## src/rtl/sensor_event_unit_pkg.sv

```systemverilog
// Shared types for the sensor event unit: event kind, packed event record
// and the widths the queue and its consumer agree on.
package sensor_event_unit_pkg;

  typedef enum logic {
    ENTRY = 1'b0,
    EXIT  = 1'b1
  } evt_type_e;

  localparam int SLOT_W = 2;
  localparam int CNT_W  = 3;

  typedef struct packed {
    evt_type_e         etype;
    logic [SLOT_W-1:0] slot;
  } evt_t;

  localparam int EVT_W = $bits(evt_t);

endpackage

```

## src/rtl/sensor_event_unit_if.sv

```systemverilog
// Event stream from the sensor unit to the parking controller, plus queue status.
interface sensor_event_unit_if;
  import sensor_event_unit_pkg::*;

  // Handshake: evt_valid stays high and evt_type/evt_slot stay stable until the
  // consumer raises evt_ready; the head event is consumed on every rising edge
  // where evt_valid && evt_ready, and evt_ready while evt_valid is low is ignored.
  logic              evt_valid;
  logic              evt_ready;
  logic              evt_type;
  logic [SLOT_W-1:0] evt_slot;
  logic [CNT_W-1:0]  evt_count;
  logic              overflow;

  modport master (
    output evt_valid,
    output evt_type,
    output evt_slot,
    output evt_count,
    output overflow,
    input  evt_ready
  );

  modport slave (
    input  evt_valid,
    input  evt_type,
    input  evt_slot,
    input  evt_count,
    input  overflow,
    output evt_ready
  );

endinterface

```

## src/rtl/sensor_event_unit_debounce.sv

```systemverilog
// One sensor channel: 2-flop synchronizer, run-length debounce and a registered
// one-cycle pulse on each accepted low-to-high change.
module sensor_debounce #(
  parameter int DEBOUNCE_CYCLES = 16
) (
  input  logic clk,
  input  logic rst_n,
  input  logic raw,
  output logic rise
);

  localparam int               RUN_W    = $clog2(DEBOUNCE_CYCLES + 1);
  localparam logic [RUN_W-1:0] RUN_LAST = RUN_W'(DEBOUNCE_CYCLES - 1);
  localparam logic [RUN_W-1:0] RUN_MAX  = RUN_W'(DEBOUNCE_CYCLES);

  logic [1:0]       sync_q;
  logic [1:0]       fill_q;
  logic [RUN_W-1:0] run_q;
  logic             level_q;
  logic             armed_q;
  logic             rise_q;

  logic sample;
  logic differ;
  logic accept;

  always_comb begin
    sample = sync_q[1];
    differ = sample != level_q;
    accept = differ && (run_q == RUN_LAST);
  end

  // armed_q blocks the pulse for a sensor already high when reset released:
  // it only sets once a real synchronized sample has been seen low at a low level.
  always_ff @(posedge clk) begin
    if (!rst_n) begin
      sync_q  <= '0;
      fill_q  <= '0;
      run_q   <= '0;
      level_q <= 1'b0;
      armed_q <= 1'b0;
      rise_q  <= 1'b0;
    end else begin
      sync_q <= {sync_q[0], raw};
      fill_q <= {fill_q[0], 1'b1};
      if (!differ || accept) begin
        run_q <= '0;
      end else if (run_q != RUN_MAX) begin
        run_q <= run_q + RUN_W'(1);
      end
      if (accept) begin
        level_q <= sample;
      end
      rise_q <= accept && sample && armed_q;
      if (fill_q[1] && !level_q && !sample) begin
        armed_q <= 1'b1;
      end
    end
  end

  assign rise = rise_q;

endmodule

```

## src/rtl/sensor_event_unit.sv

```systemverilog
// Entry/exit gate sensors to a first-word-fall-through event queue; exit events
// carry the slot switch value and win over entry when both fire together.
module sensor_event_unit
  import sensor_event_unit_pkg::*;
#(
  parameter int DEBOUNCE_CYCLES = 16,
  parameter int FIFO_DEPTH      = 4
) (
  input  logic              clk,
  input  logic              rst_n,
  input  logic              entry_sensor,
  input  logic              exit_sensor,
  input  logic [SLOT_W-1:0] switch,
  sensor_event_unit_if.master evt
);

  localparam int               PTR_W   = (FIFO_DEPTH > 1) ? $clog2(FIFO_DEPTH) : 1;
  localparam logic [CNT_W-1:0] DEPTH_C = CNT_W'(FIFO_DEPTH);

  logic entry_rise;
  logic exit_rise;

  sensor_debounce #(.DEBOUNCE_CYCLES(DEBOUNCE_CYCLES)) u_entry_db (
    .clk  (clk),
    .rst_n(rst_n),
    .raw  (entry_sensor),
    .rise (entry_rise)
  );

  sensor_debounce #(.DEBOUNCE_CYCLES(DEBOUNCE_CYCLES)) u_exit_db (
    .clk  (clk),
    .rst_n(rst_n),
    .raw  (exit_sensor),
    .rise (exit_rise)
  );

  evt_t             mem_q [FIFO_DEPTH];
  logic [PTR_W-1:0] rd_ptr_q;
  logic [PTR_W-1:0] wr_ptr_q;
  logic [CNT_W-1:0] count_q;
  logic             overflow_q;

  logic             valid;
  logic             pop;
  logic [CNT_W-1:0] free_slots;
  logic             acc_exit;
  logic             acc_entry;
  logic             drop;
  logic [1:0]       n_push;
  evt_t             exit_evt;
  evt_t             entry_evt;
  evt_t             head;

  // A pop in the same cycle frees one slot for this cycle's pushes; exit
  // claims space first so that with one free slot the entry is the one dropped.
  always_comb begin
    valid      = count_q != '0;
    pop        = valid && evt.evt_ready;
    free_slots = DEPTH_C - count_q + CNT_W'(pop);
    acc_exit   = exit_rise && (free_slots != '0);
    acc_entry  = entry_rise && (free_slots > CNT_W'(acc_exit));
    drop       = (exit_rise && !acc_exit) || (entry_rise && !acc_entry);
    n_push     = {1'b0, acc_exit} + {1'b0, acc_entry};
    exit_evt   = '{etype: EXIT, slot: switch};
    entry_evt  = '{etype: ENTRY, slot: '0};
    head       = mem_q[rd_ptr_q];
  end

  always_ff @(posedge clk) begin
    if (!rst_n) begin
      rd_ptr_q   <= '0;
      wr_ptr_q   <= '0;
      count_q    <= '0;
      overflow_q <= 1'b0;
    end else begin
      if (pop) begin
        rd_ptr_q <= rd_ptr_q + PTR_W'(1);
      end
      wr_ptr_q <= wr_ptr_q + PTR_W'(n_push);
      count_q  <= count_q + CNT_W'(n_push) - CNT_W'(pop);
      if (drop) begin
        overflow_q <= 1'b1;
      end
    end
  end

  // Storage needs no reset: the pointers and count define what is live.
  always_ff @(posedge clk) begin
    if (acc_exit) begin
      mem_q[wr_ptr_q] <= exit_evt;
    end
    if (acc_entry) begin
      mem_q[wr_ptr_q + PTR_W'(acc_exit)] <= entry_evt;
    end
  end

  assign evt.evt_valid = valid;
  assign evt.evt_type  = valid ? head.etype : ENTRY;
  assign evt.evt_slot  = valid ? head.slot : '0;
  assign evt.evt_count = count_q;
  assign evt.overflow  = overflow_q;

endmodule

```

## src/flat_wrapper.sv

```systemverilog
// flat-port wrapper written by rule: the top's interface ports become plain ports
module sensor_event_unit_flat import sensor_event_unit_pkg::*;
#(
  parameter int DEBOUNCE_CYCLES = 16,
  parameter int FIFO_DEPTH      = 4
)
  (clk, rst_n, entry_sensor, exit_sensor, switch, evt_evt_valid, evt_evt_type, evt_evt_slot, evt_evt_count, evt_overflow, evt_evt_ready);
  sensor_event_unit_if evt_i ();
  input  logic clk;
  input  logic rst_n;
  input  logic entry_sensor;
  input  logic exit_sensor;
  input  logic [SLOT_W-1:0] switch;
  output wire logic [$bits(evt_i.evt_valid)-1:0] evt_evt_valid;
  output wire logic [$bits(evt_i.evt_type)-1:0] evt_evt_type;
  output wire logic [$bits(evt_i.evt_slot)-1:0] evt_evt_slot;
  output wire logic [$bits(evt_i.evt_count)-1:0] evt_evt_count;
  output wire logic [$bits(evt_i.overflow)-1:0] evt_overflow;
  input wire logic [$bits(evt_i.evt_ready)-1:0] evt_evt_ready;
  assign evt_evt_valid = evt_i.evt_valid;
  assign evt_evt_type = evt_i.evt_type;
  assign evt_evt_slot = evt_i.evt_slot;
  assign evt_evt_count = evt_i.evt_count;
  assign evt_overflow = evt_i.overflow;
  assign evt_i.evt_ready = evt_evt_ready;
  sensor_event_unit #(.DEBOUNCE_CYCLES(DEBOUNCE_CYCLES), .FIFO_DEPTH(FIFO_DEPTH)) u_core (.clk(clk), .rst_n(rst_n), .entry_sensor(entry_sensor), .exit_sensor(exit_sensor), .switch(switch), .evt(evt_i));
endmodule
```

## config.mk

```make
export PLATFORM = asap7
export DESIGN_NAME = sensor_event_unit_flat
export DESIGN_NICKNAME = d
export VERILOG_FILES = /design/src/rtl/sensor_event_unit_pkg.sv /design/src/rtl/sensor_event_unit_if.sv /design/src/rtl/sensor_event_unit_debounce.sv /design/src/rtl/sensor_event_unit.sv /design/src/flat_wrapper.sv
export SDC_FILE = /design/constraint.sdc
export NUM_CORES = 1
export LEC_CHECK = 0
export BUFFER_PORTS_ARGS = -buffer_cell BUFx3_ASAP7_75t_R
export CORE_ASPECT_RATIO = 0.75
export CORE_UTILIZATION = 45
export CORNER = BC
export CTS_BUF_LIST = BUFx8_ASAP7_75t_R BUFx16f_ASAP7_75t_R
export DETAILED_ROUTE_END_ITERATION = 8
export PLACE_DENSITY = 0.61
export SETUP_SLACK_MARGIN = 40.0
export SYNTH_ARGS = -nofsm -noshare
export SYNTH_HDL_FRONTEND = slang
export SYNTH_HIERARCHICAL = 1
export SYNTH_MINIMUM_KEEP_SIZE = 0
export SYNTH_SLANG_ARGS = --single-unit
```

## constraint.sdc

```tcl
# times in ps, capacitances in fF
create_clock -name clk -period 375 [get_ports clk]
set_clock_uncertainty 15 [all_clocks]
set_input_delay 56.25 -clock clk [delete_from_list [all_inputs] [get_ports clk]]
set_output_delay 56.25 -clock clk [all_outputs]
set_load 10 [all_outputs]
```

After elaboration in Yosys (flattened, before gate mapping):

Memory sizes are Yosys's and may differ from the RTL's. A register that Yosys moved wholly into a read port is not among the register bits.
Index checks and enable logic that the tools add are counted.
W data, S select, Z words.

* add/sub/neg operators: 10
* order comparisons: 1
* equality and inequality tests: 6
* mux-type cells: 10
* bitwise logic cells: 1
* reductions and logical operators: 30

Operator list (count)
* $logic_and A1 B1 Y1: 15
* $add A5 B1 Y5 const B: 2
* $eq A5 B4 Y1 const B: 2
* $ne A5 B5 Y1 const B: 2
* $logic_not A1 Y1: 8
* $mux W1: 7
* $mux W2: 3
* $reduce_bool A3 Y1: 2
* $reduce_or A2 Y1: 2
* $add A3 B1 Y3: 1
* $add A3 B2 Y3: 1
* $gt A3 B1 Y1: 1
* $logic_or A1 B1 Y1: 3
* $sub A3 B1 Y3: 1
* $sub A3 B3 Y3 const A: 1
* $add A1 B1 Y2: 1
* $add A2 B1 Y2: 1
* $add A2 B1 Y2 const B: 1
* $add A2 B2 Y2: 1
* $ne A1 B1 Y1: 2
* $not A1 Y1: 1

* flip-flop bits (word level): 32
* bits in writable memories: 12
* input port bits: 7
* output and inout bits: 8
* word-level logic and storage cells: 77
* memories kept: 1

Memories
* u_core.mem_q: words 4, bits a word 3, read ports 1, clocked after memory_dff 1, write ports 2, line sensor_event_unit.sv:37 `evt_t mem_q [FIFO_DEPTH];`

Logic depth before layout (Yosys ltp):

Gate-level depths: netlist (run 1).

* depth in word-level cells: 10
* depth in mapped cells: 12
* mapped depth without buffers: 11

By module:

Netlist (run 1), hierarchy kept.

Modules (own cells, without submodules)
* sensor_event_unit: instances 1, cells each 165, area an instance 20.922 um2
* sensor_debounce: instances 2, cells each 42, area an instance 6.109 um2

Worst setup path before layout (run 1):

OpenSTA, ideal clock, no wires.

* path kind: input port to flip-flop
* start: input port evt_evt_ready
* end: register u_core.count_q[2] (netlist: u_core/evt.evt_count[2])
* library setup time: 15.1 ps
* arrival: 285.0 ps
* slack: 59.9 ps
* cell stages on the path: 12
* buffers on the path: 1
* cells stage by stage: BUFx6f > OR2x2 > OA21x2 > AOI211x1 > INVx5 > OR3x1 > AND2x2 > FAx1 > XOR2x2 > AND2x2 > OA211x2 > AO21x1

* longest elaborated chain between the ends: 9

RTL lines
* from (decl): line flat_wrapper.sv:19 `input wire logic [$bits(evt_i.evt_ready)-1:0] evt_evt_ready;`
* $logic_and A1 B1 Y1 *: line sensor_event_unit.sv:58 `pop = valid && evt.evt_ready;`
* $add A3 B1 Y3: line sensor_event_unit.sv:59 `free_slots = DEPTH_C - count_q + CNT_W'(pop);`
* $reduce_bool A3 Y1: line sensor_event_unit.sv:60 `acc_exit = exit_rise && (free_slots != '0);`
* $logic_and A1 B1 Y1: line sensor_event_unit.sv:60
* $gt A3 B1 Y1: line sensor_event_unit.sv:61 `acc_entry = entry_rise && (free_slots > CNT_W'(acc_exit));`
* $logic_and A1 B1 Y1: line sensor_event_unit.sv:61
* $add A1 B1 Y2: line sensor_event_unit.sv:63 `n_push = {1'b0, acc_exit} + {1'b0, acc_entry};`
* $add A3 B2 Y3: line sensor_event_unit.sv:80 `count_q <= count_q + CNT_W'(n_push) - CNT_W'(pop);`
* $sub A3 B1 Y3 *: line sensor_event_unit.sv:80
* to (signal assigned): line sensor_event_unit.sv:80
* to (decl): line sensor_event_unit.sv:40 `logic [CNT_W-1:0] count_q;`

Every way passes the cells marked *; elsewhere a longest branch is shown, timed or not.
A chain may end at the register's enable or synchronous reset.

Worst setup path in the final report (run 1):

* start: register u_core.count_q[0] (netlist: u_core/evt.evt_count[0])
* end: register u_core.count_q[2] (netlist: u_core/evt.evt_count[2])

* longest elaborated chain between the ends: 10

RTL lines (line)
* branches (longest 9 deep; another with $sub A3 B3 Y3)
* $sub A3 B1 Y3 *: sensor_event_unit.sv:80

Mark *: on every way between the ends.

==> results of run 1 <==
[metal layers]
metal	routed length (um)	up-vias
M6	0	0
M1	-	853
M5	11	0
M7	0	-
M2	237	1070
M3	209	80
M4	38	16
[flip-flops by register name (all words and copies together) (netlist names), 2 cells and up, named ones only]
name and count:
u_core/mem_q 12, u_core/evt.evt_count 3, u_core/u_entry_db/run_q 5, u_core/wr_ptr_q 2
u_core/u_entry_db/fill_q 2, u_core/u_exit_db/fill_q 2, u_core/u_exit_db/sync_q 2, u_core/u_exit_db/run_q 5
u_core/rd_ptr_q 2, u_core/u_entry_db/sync_q 2
[power by group through the flow]
stage / clock (uW) / combinational, uW / sequential, uW
2_1_floorplan: 0 / 150 / 216
3_3_place_gp: 0 / 155 / 229
3_5_place_dp: 0 / 155 / 230
4_1_cts: 154 / 156 / 223
5_1_grt: 158 / 160 / 224
6_report: 151 / 155 / 223
[layout by cell type (no fill, tap or decap)]
master                count
AND3x2_ASAP7_75t_R        2
AND2x2_ASAP7_75t_R       21
AO32x1_ASAP7_75t_R        6
INVx3_ASAP7_75t_R         2
OAI22x1_ASAP7_75t_R       1
AOI221x1_ASAP7_75t_R      2
INVx1_ASAP7_75t_R        33
FAx1_ASAP7_75t_R          2
OA211x2_ASAP7_75t_R      11
NAND2x1_ASAP7_75t_R      16
DFFHQNx1_ASAP7_75t_R     46
AO22x1_ASAP7_75t_R        1
BUFx16f_ASAP7_75t_R       1
BUFx3_ASAP7_75t_R        16
AOI211x1_ASAP7_75t_R      2
OA31x2_ASAP7_75t_R        1
MAJx2_ASAP7_75t_R         2
OR3x1_ASAP7_75t_R         9
OR2x4_ASAP7_75t_R         1
AO21x2_ASAP7_75t_R        4
AO221x1_ASAP7_75t_R       2
OR4x1_ASAP7_75t_R         3
NOR2x1_ASAP7_75t_R       11
INVx5_ASAP7_75t_R         1
OAI21x1_ASAP7_75t_R       5
XOR2x2_ASAP7_75t_R        7
NAND3x1_ASAP7_75t_R       1
AND5x1_ASAP7_75t_R        3
AO21x1_ASAP7_75t_R        9
AO31x2_ASAP7_75t_R        2
OA21x2_ASAP7_75t_R       10
BUFx8_ASAP7_75t_R         5
INVx2_ASAP7_75t_R         2
XNOR2x2_ASAP7_75t_R       5
AND3x1_ASAP7_75t_R       14
OR2x2_ASAP7_75t_R         2
[worst max path at each step]
| stage | from | to | slack [ps] | cells past startpoint |
|---|---|---|---|---|
| 2_1_floorplan | evt_evt_ready | u_core/evt.evt_count[2]$_SDFF_PN0_ | 60 | 12 |
| 3_3_place_gp | evt_evt_ready | u_core/evt.evt_count[2]$_SDFF_PN0_ | 64 | 12 |
| 3_5_place_dp | evt_evt_ready | u_core/evt.evt_count[2]$_SDFF_PN0_ | 62 | 12 |
| 4_1_cts | u_core/evt.evt_count[0]$_SDFF_PN0_ | u_core/evt.evt_count[2]$_SDFF_PN0_ | 74 | 10 |
| 5_1_grt | u_core/evt.evt_count[0]$_SDFF_PN0_ | u_core/evt.evt_count[2]$_SDFF_PN0_ | 67 | 11 |
| 6_report | u_core/evt.evt_count[0]$_SDFF_PN0_ | u_core/evt.evt_count[2]$_SDFF_PN0_ | 74 | 10 |
[stage by stage]
step	total power, uW	worst slack, ps	cells	instance area, um^2	hold WS [ps]
2_1_floorplan	366.0	59.86	249	33.14	17.57
3_3_place_gp	384.8	63.66	307	34.99	17.91
3_5_place_dp	384.7	62.07	307	34.99	18.03
4_1_cts	532.9	74.33	315	36.30	13.74
5_1_grt	542.0	67.02	315	36.30	12.52
6_report	529.3	73.88	315	36.30	14.05
[critical path, cell delays in order (launching register included)]
cell	delay, ps
DFFHQNx1_ASAP7_75t_R	62
OR2x2_ASAP7_75t_R	25
OA21x2_ASAP7_75t_R	17
AOI211x1_ASAP7_75t_R	34
AO21x1_ASAP7_75t_R	29
AND2x2_ASAP7_75t_R	18
FAx1_ASAP7_75t_R	17
XOR2x2_ASAP7_75t_R	31
AND2x2_ASAP7_75t_R	15
OA211x2_ASAP7_75t_R	19
AO21x1_ASAP7_75t_R	11
[cell type report]
cell class                      count  area, um^2
Clock buffer                        6       1.196
Inverter                           36       1.691
Timing Repair Buffer               16       1.400
Clock inverter                      2      0.1166
Multi-Input combinational cell    155       16.91
Fill cell                         376       35.74
Sequential cell                    46       13.41
Tap cell                           54       1.575
[cell families after synthesis]
| kind of cell | synth area share (%) |
|---|---|
| buf+inv | 8.491 |
| flops | 40.48 |
| fa+ha+maj | 2.024 |
| compound gates | 20.50 |
| xor+xnor | 5.807 |
| simple gates | 22.70 |
==> flow_summary_export.csv, run 1 <==
group,metric,value,unit
sta,timing.final.crit_period,301.1,ps
worst_hold_path,kind_of_path_behind_the_tightest_hold_check,"input port to register",
clocking,worst_setup_hold_path_clk_slew,14,ps
sta,fmax,3321,MHz
synth,synth_top_cells_by_count,"DFFHQNx1_ASAP7_75t_R, INVx1_ASAP7_75t_R, AND2x2_ASAP7_75t_R",
floorplanning,area_of_the_core_region,72.04,um^2
global_route,first_global_vias,1805,
critical_path,setup.worst_path.start_class,"register",
route,dr.first_iter.drc_count,63,
critical_path,reg2reg_from,"u_core/evt.evt_count[0]$_SDFF_PN0_",
clocking,clock_sinks,46,
route,route.detailed.drc,0,
sta,setup_viol,0,
route,ant_nets,0,
global_route,wire_length_of_the_first_global_routing_pass,819,um
final_layout,finish.net_count,269,
synth,synthFlopType,"DFFHQNx1_ASAP7_75t_R",
synth,synth_top_area_share,40.48,%
place,portBuffers,14,
synth,synth-seq-cells,46,
power_and_ir_drop,p_sw_share,31.41,%
critical_path,worst-endpoint-required,390,ps
route,post_drt_wl_per_cell,1.578,um
worst_hold_path,timing.hold.worst_endpoint,"u_core/u_entry_db/sync_q[0]$_SDFF_PN0_",
critical_path,crit_path_end_kind,"register",
route,firstDrtPassIters,3,
sta,finalHoldViolCount,0,
final_layout,antenna_cells,0,
place,dp_hpwl,362.1,um
critical_path,reg2reg_depth,10,
power_and_ir_drop,vdd_ir_drop_max,4.389,mV
clocking,clock_tree_from_tritoncts,"done",
power_and_ir_drop,pwr-share-comb,29.2,%
clocking,worst_skew_pair.late_latency,37,ps
clocking,cts-buffers-inserted,5,
power_and_ir_drop,sequential_share_of_power,42.2,%
clocking,cts_max_level,2,
synth,synth.yosys.warnings,35,
sta,layout_worst_path_cycle_share,80.30,%
global_route,gr_m4_demand_resource,2.036,%
sta,worst_case_headroom_to_the_max_slew_limit,72.54,%
clocking,cts_root_buffer,"BUFx8_ASAP7_75t_R",
global_route,grt_util_m2,15.28,%
synth,ys_types,36,
final_layout,synthToLayoutAreaGrowth,9.548,%
global_route,groute.usage.overall,5.749,%
route,vias_per_cell,6.410,
final_layout,finalCoreUtilization,50.39,%
synth,synth_async_sr_flop_share,0,%
critical_path,r2r_endpoint,"u_core/evt.evt_count[2]$_SDFF_PN0_",
critical_path,critPathKind,"register to register",
synth,syn_avg_cell_area,0.1331,um^2
sta,timing_worst_slew_pin_value,87.88,ps
power_and_ir_drop,power.leakage,0.02407,uW
clocking,postCtsSetupBuffers,0,
clocking,post_cts_hold_buffer_count,0,
floorplanning,start_util,46.00,%
synth,synth_top_cells_by_area,"DFFHQNx1_ASAP7_75t_R, AND2x2_ASAP7_75t_R, INVx1_ASAP7_75t_R",
power_and_ir_drop,p_clk_share,28.6,%
final_layout,proportion_of_layout_cells_with_a_drive_suffix_above_1,36.40,%
clocking,cts.path.max_buffers,2,
sta,timing_max_transition_violations_final,0,
route,route.vias.total,2019,
global_route,grt_util_m3,9.302,%
floorplanning,die_area,112.3,um^2
floorplanning,rows,27,
critical_path,timing.reg2reg.setup_slack,74,ps
power_and_ir_drop,power-per-cell-area,14580,mW/mm^2
worst_hold_path,timing.hold.worst.start,"entry_sensor",
synth,ys_seq_area_share,40.48,%
global_route,grt_remaining_overflow,0,
clocking,cts_resized,0,
synth,cell_area_after_technology_mapping,33.14,um^2
critical_path,path_max_fanout,8,
sta,rsz0062_at_grt,"no",
floorplanning,boundaryPins,15,
global_route,pin_count_of_the_biggest_net_entering_global_routing,27,
synth,synthMostInstantiatedCell,"DFFHQNx1_ASAP7_75t_R",
floorplanning,dieWidth,11.91,um
run_status,run_status,"complete, no violations",
worst_hold_path,hold_path_depth,2,
power_and_ir_drop,internal_power,363.0,uW
critical_path,critPathArrivalTime,316,ps
power_and_ir_drop,switching_power_summed_over_all_nets,166.3,uW
sta,totalNegativeSetupSlack,0,ps
synth,synth_nets,258,
place,gpl.final_weighted_congestion,0.5723,
flow_run,max_cap_violations,0,
synth,synth.largest_area_cell,"DFFHQNx1_ASAP7_75t_R",
route,totalWireLength,497,um
global_route,grt.busiest_layer,"M2",
synth,post_synth_inst_count,249,
floorplanning,die_ht,9.432,um
(Power assumes the default switching activity.)
==> run 2, diff against run 1 <==
--- a/config.mk
+++ b/config.mk
@@ -5,13 +5,14 @@
 export SDC_FILE = /design/constraint.sdc
 export NUM_CORES = 1
 export LEC_CHECK = 0
+export ABC_AREA = 1
 export BUFFER_PORTS_ARGS = -buffer_cell BUFx3_ASAP7_75t_R
 export CORE_ASPECT_RATIO = 0.75
 export CORE_UTILIZATION = 45
 export CORNER = BC
 export CTS_BUF_LIST = BUFx8_ASAP7_75t_R BUFx16f_ASAP7_75t_R
 export DETAILED_ROUTE_END_ITERATION = 8
-export PLACE_DENSITY = 0.61
+export PLACE_DENSITY = 0.63
 export SETUP_SLACK_MARGIN = 40.0
 export SYNTH_ARGS = -nofsm -noshare
 export SYNTH_HDL_FRONTEND = slang
==> constraint.sdc (replaced) <==
# times in ps, capacitances in fF
create_clock -name clk -period 250 [get_ports clk]
set_clock_uncertainty 15 [all_clocks]
set_input_delay 37.5 -clock clk [delete_from_list [all_inputs] [get_ports clk]]
set_output_delay 37.5 -clock clk [all_outputs]
set_load 10 [all_outputs]
==> run 2 against run 1 <==
  * The run now ends with setup timing unresolved
  * Die area grew 0.46%
  * Global-route usage is 0.078 points lower
  * Count of clock-buffer cells in the layout unchanged
  * Critical path depth is 2 higher
  * Flip-flop and latch count unchanged
  * Clock power grew 34%
  * Critical endpoint unchanged
  * Largest cell class unchanged
==> flow_summary_export.csv, run 2 <==
group,metric,value,unit
floorplanning,dieWidth,11.94,um
critical_path,cp.buffers_inverters,1,
place,dp_worst_setup_slack,-26.53,ps
worst_hold_path,timing.hold.worst.start,"switch[0]",
synth,post_synth_inst_count,243,
floorplanning,rows,27,
critical_path,setup.worst_path.start_class,"register",
floorplanning,die_area,112.8,um^2
synth,syn_avg_cell_area,0.1372,um^2
place,dp_hpwl,371.9,um
synth,synth_top_cells_by_area,"DFFHQNx1_ASAP7_75t_R, NOR2x1_ASAP7_75t_R, NOR2x2_ASAP7_75t_R",
route,route.detailed.drc,0,
critical_path,path_max_fanout,3,
clocking,cts_max_level,2,
route,totalWireLength,462,um
floorplanning,area_of_the_core_region,72.04,um^2
critical_path,crit_path_end_kind,"register",
critical_path,crit_top_cell,"XOR2x2_ASAP7_75t_R",
final_layout,finish.net_count,307,
critical_path,reg2reg_from,"u_core/evt.evt_count[0]$_SDFF_PN0_",
synth,synth.yosys.warnings,35,
global_route,pin_count_of_the_biggest_net_entering_global_routing,14,
synth,synth_nets,252,
global_route,groute.usage.overall,5.671,%
critical_path,r2r_endpoint,"u_core/evt.evt_count[2]$_SDFF_PN0_",
synth,synth.largest_area_cell,"DFFHQNx1_ASAP7_75t_R",
synth,cell_area_after_technology_mapping,33.33,um^2
final_layout,reg.largest.list,"u_core/mem_q (12), u_core/u_entry_db/run_q (5), u_core/u_exit_db/run_q (5)",
route,route.vias.total,1992,
synth,synth_async_sr_flop_share,0,%
critical_path,worst-endpoint-required,265,ps
synth,ys_seq_area_share,40.24,%
route,total_m4_wirelength_after_detailed_routing,31,um
critical_path,slowest_delay,52,ps
sta,layout_worst_path_cycle_share,107.6,%
critical_path,reg2reg_depth,12,
route,vias_per_cell,5.659,
power_and_ir_drop,power.leakage,0.02754,uW
global_route,first_global_vias,1951,
clocking,cts.path.max_buffers,2,
worst_hold_path,hold_path_depth,3,
place,portBuffers,14,
final_layout,proportion_of_layout_cells_with_a_drive_suffix_above_1,42.28,%
critical_path,timing.critical_path.slowest_stage_cell,"DFFHQNx2_ASAP7_75t_R",
critical_path,critPathArrivalTime,284,ps
synth,synthMostInstantiatedCell,"DFFHQNx1_ASAP7_75t_R",
final_layout,largest_register_ffs,12,
clocking,cts_root_buffer,"BUFx8_ASAP7_75t_R",
synth,synth_top_area_share,40.24,%
critical_path,timing.reg2reg.setup_slack,-19,ps
synth,synth-seq-cells,46,
sta,timing_worst_slew_pin_value,55.30,ps
floorplanning,die_ht,9.453,um
final_layout,antenna_cells,0,
critical_path,crit_path_cell_trace,"NOR2x2 -> INVx2 -> NAND2x2 -> OAI21x1 -> AOI21x1 -> XOR2x2 -> NAND2x1 -> AO21x1 -> FAx1 -> XOR2x2 -> OR3x1 -> AND3x1",
route,post_drt_wl_per_cell,1.313,um
synth,synthFlopType,"DFFHQNx1_ASAP7_75t_R",
sta,timing_max_transition_violations_final,0,
route,firstDrtPassIters,3,
sta,worst_case_headroom_to_the_max_slew_limit,82.72,%
sta,layout_setup_ws,-18.92,ps
clocking,clock_tree_from_tritoncts,"done",
final_layout,flip_flop_and_latch_area,13.47,um^2
sta,finalHoldViolCount,0,
final_layout,multi_input_area,18.28,um^2
sta,timing.final.crit_period,268.9,ps
sta,setup_viol,2,
worst_hold_path,kind_of_path_behind_the_tightest_hold_check,"input port to register",
floorplanning,boundaryPins,15,
flow_run,max_cap_violations,0,
floorplanning,start_util,46.27,%
route,dr.first_iter.drc_count,53,
synth,ys_types,28,
sta,rsz0062_at_grt,"yes",
route,ant_nets,0,
run_status,run_status,"complete, but fails checks",
final_layout,mostFrequentLayoutCells,"DFFHQNx1_ASAP7_75t_R, BUFx3_ASAP7_75t_R, INVx1_ASAP7_75t_R",
final_layout,layout_commonest_cell,"DFFHQNx1_ASAP7_75t_R",
power_and_ir_drop,vdd_ir_drop_max,8.970,mV
global_route,wire_length_of_the_first_global_routing_pass,825,um
critical_path,critPathKind,"register to register",
route,m3WireLength,206,um
run_status,violations,"setup timing",
final_layout,nFillCells,409,
worst_hold_path,timing.hold.worst_endpoint,"u_core/mem_q[1][0]$_SDFFE_PP0P_",
clocking,worst_skew_pair.late_latency,36,ps
final_layout,max_flop_register,"u_core/mem_q",
clocking,cts-buffers-inserted,5,
clocking,worst_setup_hold_path_clk_slew,13,ps
critical_path,worst_path_dominant_cell_family,"simple AND/OR/NAND/NOR gates",
power_and_ir_drop,power-per-cell-area,23170,mW/mm^2
clocking,clock_sinks,46,
global_route,grt_remaining_overflow,0,
place,gpl.final_weighted_congestion,0.5319,
sta,fmax,3719,MHz
final_layout,synthToLayoutAreaGrowth,24.15,%
sta,hold_ws,1.313,ps
route,wl_on_m2,215,um
synth,synth_top_cells_by_count,"DFFHQNx1_ASAP7_75t_R, INVx1_ASAP7_75t_R, NOR2x1_ASAP7_75t_R",
## run 2: cell count changes in the layout (fill, tap and decap cells not counted), moves of 8 or more
cell and change:
AND2x2_ASAP7_75t_R -11, AO21x1_ASAP7_75t_R +10, AOI21x1_ASAP7_75t_R +10, BUFx3_ASAP7_75t_R +21, BUFx6f_ASAP7_75t_R +10, INVx1_ASAP7_75t_R -8
NAND2x2_ASAP7_75t_R +9, NOR2x2_ASAP7_75t_R +18, OA211x2_ASAP7_75t_R -11, OAI21x1_ASAP7_75t_R +10
## run 2: repair_timing
| item | CTS | global route |
|---|---|---|
| pin swaps | 7 | 4 |
| setup endpoints to repair | 21 | 23 |
| resized for setup | 29 | 2 |
| setup buffers | 5 | 3 |
| hold endpoints to repair | 4 | 0 |
| hold buffers | 3 | 0 |
## run 2: area by class of cell
class / count / area share [%]
Sequential cell: 46 / 32.56
Multi-Input combinational cell: 157 / 44.19
Clock inverter: 1 / 0.1762
Timing Repair Buffer: 50 / 11.87
Inverter: 38 / 4.863
Clock buffer: 6 / 2.537
Tap cell: 54 / 3.806
## run 2: worst max-delay path by stage
stage	from	to	slack, ps	cells past startpoint
after floorplan	u_core/evt.evt_count[0]$_SDFF_PN0_	u_core/evt.evt_count[2]$_SDFF_PN0_	-56	11
after global placement	u_core/evt.evt_count[0]$_SDFF_PN0_	u_core/evt.evt_count[2]$_SDFF_PN0_	-23	12
after detailed placement	u_core/evt.evt_count[0]$_SDFF_PN0_	u_core/evt.evt_count[2]$_SDFF_PN0_	-27	12
after CTS	u_core/evt.evt_count[0]$_SDFF_PN0_	u_core/evt.evt_count[2]$_SDFF_PN0_	-20	12
after global routing	u_core/evt.evt_count[0]$_SDFF_PN0_	u_core/evt.evt_count[2]$_SDFF_PN0_	-25	12
final	u_core/evt.evt_count[0]$_SDFF_PN0_	u_core/evt.evt_count[2]$_SDFF_PN0_	-19	12
## run 2: metal layers
| metal | part of all wire (%) | vias to the layer above | track usage, % |
|---|---|---|---|
| M1 | - | 882 | - |
| M2 | 47 | 1053 | 14.18 |
| M3 | 45 | 48 | 9.849 |
| M4 | 6.7 | 9 | 2.182 |
| M5 | 1.9 | 0 | 1.658 |
| M6 | 0 | 0 | 0 |
| M7 | 0 | - | 0 |
## run 2: per-stage QoR
stage / area, um^2 / power, uW / util, % / cells / TNS [ps]
6_report: 41.38 / 958.8 / 57.44 / 352 / -18.93
3_3_place_gp: 38.29 / 723.6 / 53.15 / 334 / -23.07
5_1_grt: 41.38 / 985.3 / 57.44 / 352 / -42.09
2_1_floorplan: 33.46 / 610.1 / - / 243 / -74.38
4_1_cts: 41.00 / 952.2 / 56.91 / 349 / -20.21
3_5_place_dp: 38.29 / 724.4 / 53.15 / 334 / -26.53
## run 2: logic make-up (layout without fill, tap and decap cells)
group | after synthesis | after routing | share of synthesized area [%]
adders and majority gates | 2 | 2 | 1.225
xor gates and xnor gates | 7 | 7 | 3.456
and+or+nand+nor | 95 | 95 | 31.50
DFF | 46 | 46 | 40.24
AOI/OAI and AO/OA | 53 | 53 | 17.41
buffers and inverters | 40 | 95 | 6.168
## run 2: tightest hold or removal path: stages
cell                  delay (ps)
BUFx3_ASAP7_75t_R             13
NOR2x2_ASAP7_75t_R             7
AOI211x1_ASAP7_75t_R           7
## run 2: power by group
part / leakage, uW / switching (uW) / total, uW / internal [uW]
clock network: 0.000962 / 91.3 / 202 / 111
logic: 0.0191 / 222 / 415 / 193
registers: 0.00743 / 26.0 / 342 / 316
total: 0.0275 / 339 / 959 / 620
==> run 3, diff against run 2 <==
--- a/config.mk
+++ b/config.mk
@@ -13,6 +13,7 @@
 export CTS_BUF_LIST = BUFx8_ASAP7_75t_R BUFx16f_ASAP7_75t_R
 export DETAILED_ROUTE_END_ITERATION = 8
 export PLACE_DENSITY = 0.63
+export REMOVE_ABC_BUFFERS = 1
 export SETUP_SLACK_MARGIN = 40.0
 export SYNTH_ARGS = -nofsm -noshare
 export SYNTH_HDL_FRONTEND = slang
==> run 3 against run 2 <==
  * The run still ends with setup timing unresolved
  * First-iteration DRC count decreased by 11%
  * Largest power group unchanged
  * Critical path depth unchanged
  * Non-clock buffer count increased by 6
  * Worst hold slack improved by 0.057 ps
  * Worst setup slack improved by 0.38 ps
  * Flip-flop and latch count unchanged
  * Sequential share of layout area decreased by 0.97 points
  * Largest cell class unchanged
==> flow_summary_export.csv, run 3 (synthesized netlist as in run 2, its figures left out) <==
group,metric,value,unit
clocking,worst_setup_hold_path_clk_slew,13,ps
critical_path,reg2reg_from,"u_core/evt.evt_count[0]$_SDFF_PN0_",
critical_path,crit_path_cell_trace,"NOR2x1 -> INVx2 -> BUFx3 -> OAI21x1 -> AOI21x1 -> XOR2x2 -> NAND2x2 -> AO21x1 -> FAx1 -> XOR2x2 -> OR3x1 -> AND3x1",
sta,timing_max_transition_violations_final,0,
floorplanning,dieWidth,11.94,um
final_layout,largest_register_ffs,12,
floorplanning,rows,27,
critical_path,timing.reg2reg.setup_slack,-19,ps
route,dr.first_iter.drc_count,47,
power_and_ir_drop,power.leakage,0.02912,uW
floorplanning,die_ht,9.453,um
final_layout,synthToLayoutAreaGrowth,27.69,%
place,gpl.final_weighted_congestion,0.5254,
worst_hold_path,timing.hold.worst.start,"switch[1]",
clocking,cts_max_level,2,
critical_path,slowest_delay,48,ps
critical_path,worst_path_dominant_cell_family,"XOR/XNOR gates",
power_and_ir_drop,vdd_ir_drop_max,5.010,mV
sta,finalHoldViolCount,0,
final_layout,antenna_cells,0,
route,route.vias.total,2094,
worst_hold_path,timing.hold.worst_endpoint,"u_core/mem_q[1][1]$_SDFFE_PP0P_",
sta,setup_viol,1,
floorplanning,boundaryPins,15,
critical_path,crit_top_cell,"XOR2x2_ASAP7_75t_R",
critical_path,reg2reg_depth,12,
critical_path,critPathArrivalTime,284,ps
run_status,violations,"setup timing",
global_route,first_global_vias,2023,
global_route,pin_count_of_the_biggest_net_entering_global_routing,15,
final_layout,finalCoreUtilization,59.08,%
clocking,cts_root_buffer,"BUFx8_ASAP7_75t_R",
route,ant_nets,0,
power_and_ir_drop,total_power,979.8,uW
critical_path,setup.worst_path.start_class,"register",
route,total_m4_wirelength_after_detailed_routing,23,um
critical_path,r2r_endpoint,"u_core/evt.evt_count[2]$_SDFF_PN0_",
clocking,clock_sinks,46,
route,wl_on_m2,211,um
route,m3WireLength,239,um
sta,worst_case_headroom_to_the_max_slew_limit,79.97,%
flow_run,max_cap_violations,0,
critical_path,timing.critical_path.slowest_stage_cell,"DFFHQNx1_ASAP7_75t_R",
final_layout,finish.instance_area,42.56,um^2
place,dp_worst_setup_slack,-33.55,ps
critical_path,worst-endpoint-required,266,ps
sta,fmax,3724,MHz
critical_path,cp.buffers_inverters,2,
route,vias_per_cell,5.833,
power_and_ir_drop,power-per-cell-area,23020,mW/mm^2
final_layout,max_flop_register,"u_core/mem_q",
worst_hold_path,kind_of_path_behind_the_tightest_hold_check,"input port to register",
floorplanning,start_util,46.27,%
sta,timing_worst_slew_pin_value,64.09,ps
sta,rsz0062_at_grt,"yes",
route,post_drt_wl_per_cell,1.357,um
global_route,wire_length_of_the_first_global_routing_pass,849,um
place,portBuffers,14,
critical_path,critPathKind,"register to register",
final_layout,layout_commonest_cell,"DFFHQNx1_ASAP7_75t_R",
global_route,groute.usage.overall,5.771,%
final_layout,reg.largest.list,"u_core/mem_q (12), u_core/u_entry_db/run_q (5), u_core/u_exit_db/run_q (5)",
sta,layout_worst_path_cycle_share,107.4,%
critical_path,path_max_fanout,4,
floorplanning,area_of_the_core_region,72.04,um^2
clocking,cts-buffers-inserted,5,
clocking,worst_skew_pair.late_latency,37,ps
place,placed_area,38.16,um^2
place,dp_hpwl,369.9,um
route,totalWireLength,487,um
final_layout,proportion_of_layout_cells_with_a_drive_suffix_above_1,43.61,%
worst_hold_path,hold_path_depth,3,
clocking,cts.path.max_buffers,2,
final_layout,finish.net_count,313,
run_status,run_status,"complete, but fails checks",
final_layout,mostFrequentLayoutCells,"DFFHQNx1_ASAP7_75t_R, BUFx3_ASAP7_75t_R, INVx1_ASAP7_75t_R",
sta,timing.final.crit_period,268.5,ps
global_route,grt_remaining_overflow,0,
floorplanning,die_area,112.8,um^2
clocking,clock_tree_from_tritoncts,"done",
critical_path,crit_path_end_kind,"register",
critical_path,worst_setup_path_startpoint,"u_core/evt.evt_count[0]$_SDFF_PN0_",
route,firstDrtPassIters,2,
final_layout,filler_free_cell_count_of_the_finished_design,359,
sta,layout_setup_ws,-18.54,ps
route,route.detailed.drc,0,
place,dp.cells,334,
run 3: area by class of cell:
cell class / instances / area (um^2)
sequential: 46 / 13.44
inverter: 38 / 1.997
clock inverter: 3 / 0.2041
clock buffer: 5 / 0.8748
fill: 369 / 29.48
timing repair buffer: 56 / 5.847
multi-input combinational: 157 / 18.62
tap: 54 / 1.575
run 3: worst max path at each step:
stage                                          to  slack (ps)  cells after the start
2_1_floorplan  u_core/evt.evt_count[2]$_SDFF_PN0_         -72                     11
3_3_place_gp   u_core/evt.evt_count[2]$_SDFF_PN0_         -30                     13
3_5_place_dp   u_core/evt.evt_count[2]$_SDFF_PN0_         -34                     12
4_1_cts        u_core/evt.evt_count[2]$_SDFF_PN0_         -20                     12
5_1_grt        u_core/evt.evt_count[2]$_SDFF_PN0_         -27                     12
6_report       u_core/evt.evt_count[2]$_SDFF_PN0_         -19                     12
run 3: repair_timing:
action / CTS / global route
pin swaps: 19 / 11
endpoints found under the hold margin: 4 / 0
endpoints found under the setup margin: 21 / 21
resized for setup: 28 / 17
setup buffers: 9 / 5
hold buffers: 3 / 0
run 3: metrics by stage:
step / hold WS (ps) / setup TNS, ps
after floorplan: 13.30 / -118.7
after global placement: 17.88 / -30.02
after detailed placement: 18.05 / -33.96
after CTS: 1.023 / -19.65
after global routing: 1.254 / -27.26
final: 1.370 / -18.54
run 3: where the power goes:
part	total, uW	internal, uW	switching (uW)
clock	193	96.4	96.7
combinational	447	218	229
sequential	339	314	25.2
run 3: worst register-to-register path, stage by stage, from the launching register on:
cell                  delay, ps
DFFHQNx1_ASAP7_75t_R         48
NOR2x1_ASAP7_75t_R           18
INVx2_ASAP7_75t_R            12
BUFx3_ASAP7_75t_R            14
OAI21x1_ASAP7_75t_R           9
AOI21x1_ASAP7_75t_R          15
XOR2x2_ASAP7_75t_R           30
NAND2x2_ASAP7_75t_R           7
AO21x1_ASAP7_75t_R           18
FAx1_ASAP7_75t_R             18
XOR2x2_ASAP7_75t_R           31
OR3x1_ASAP7_75t_R            12
AND3x1_ASAP7_75t_R           16
run 3: per-layer routing:
metal / GRT usage [%] / share of wire (%)
M2: 13.39 / 43
M3: 11.24 / 49
M4: 1.855 / 4.7
M5: 1.583 / 2.7
M6: 0 / 0
M7: 0 / 0
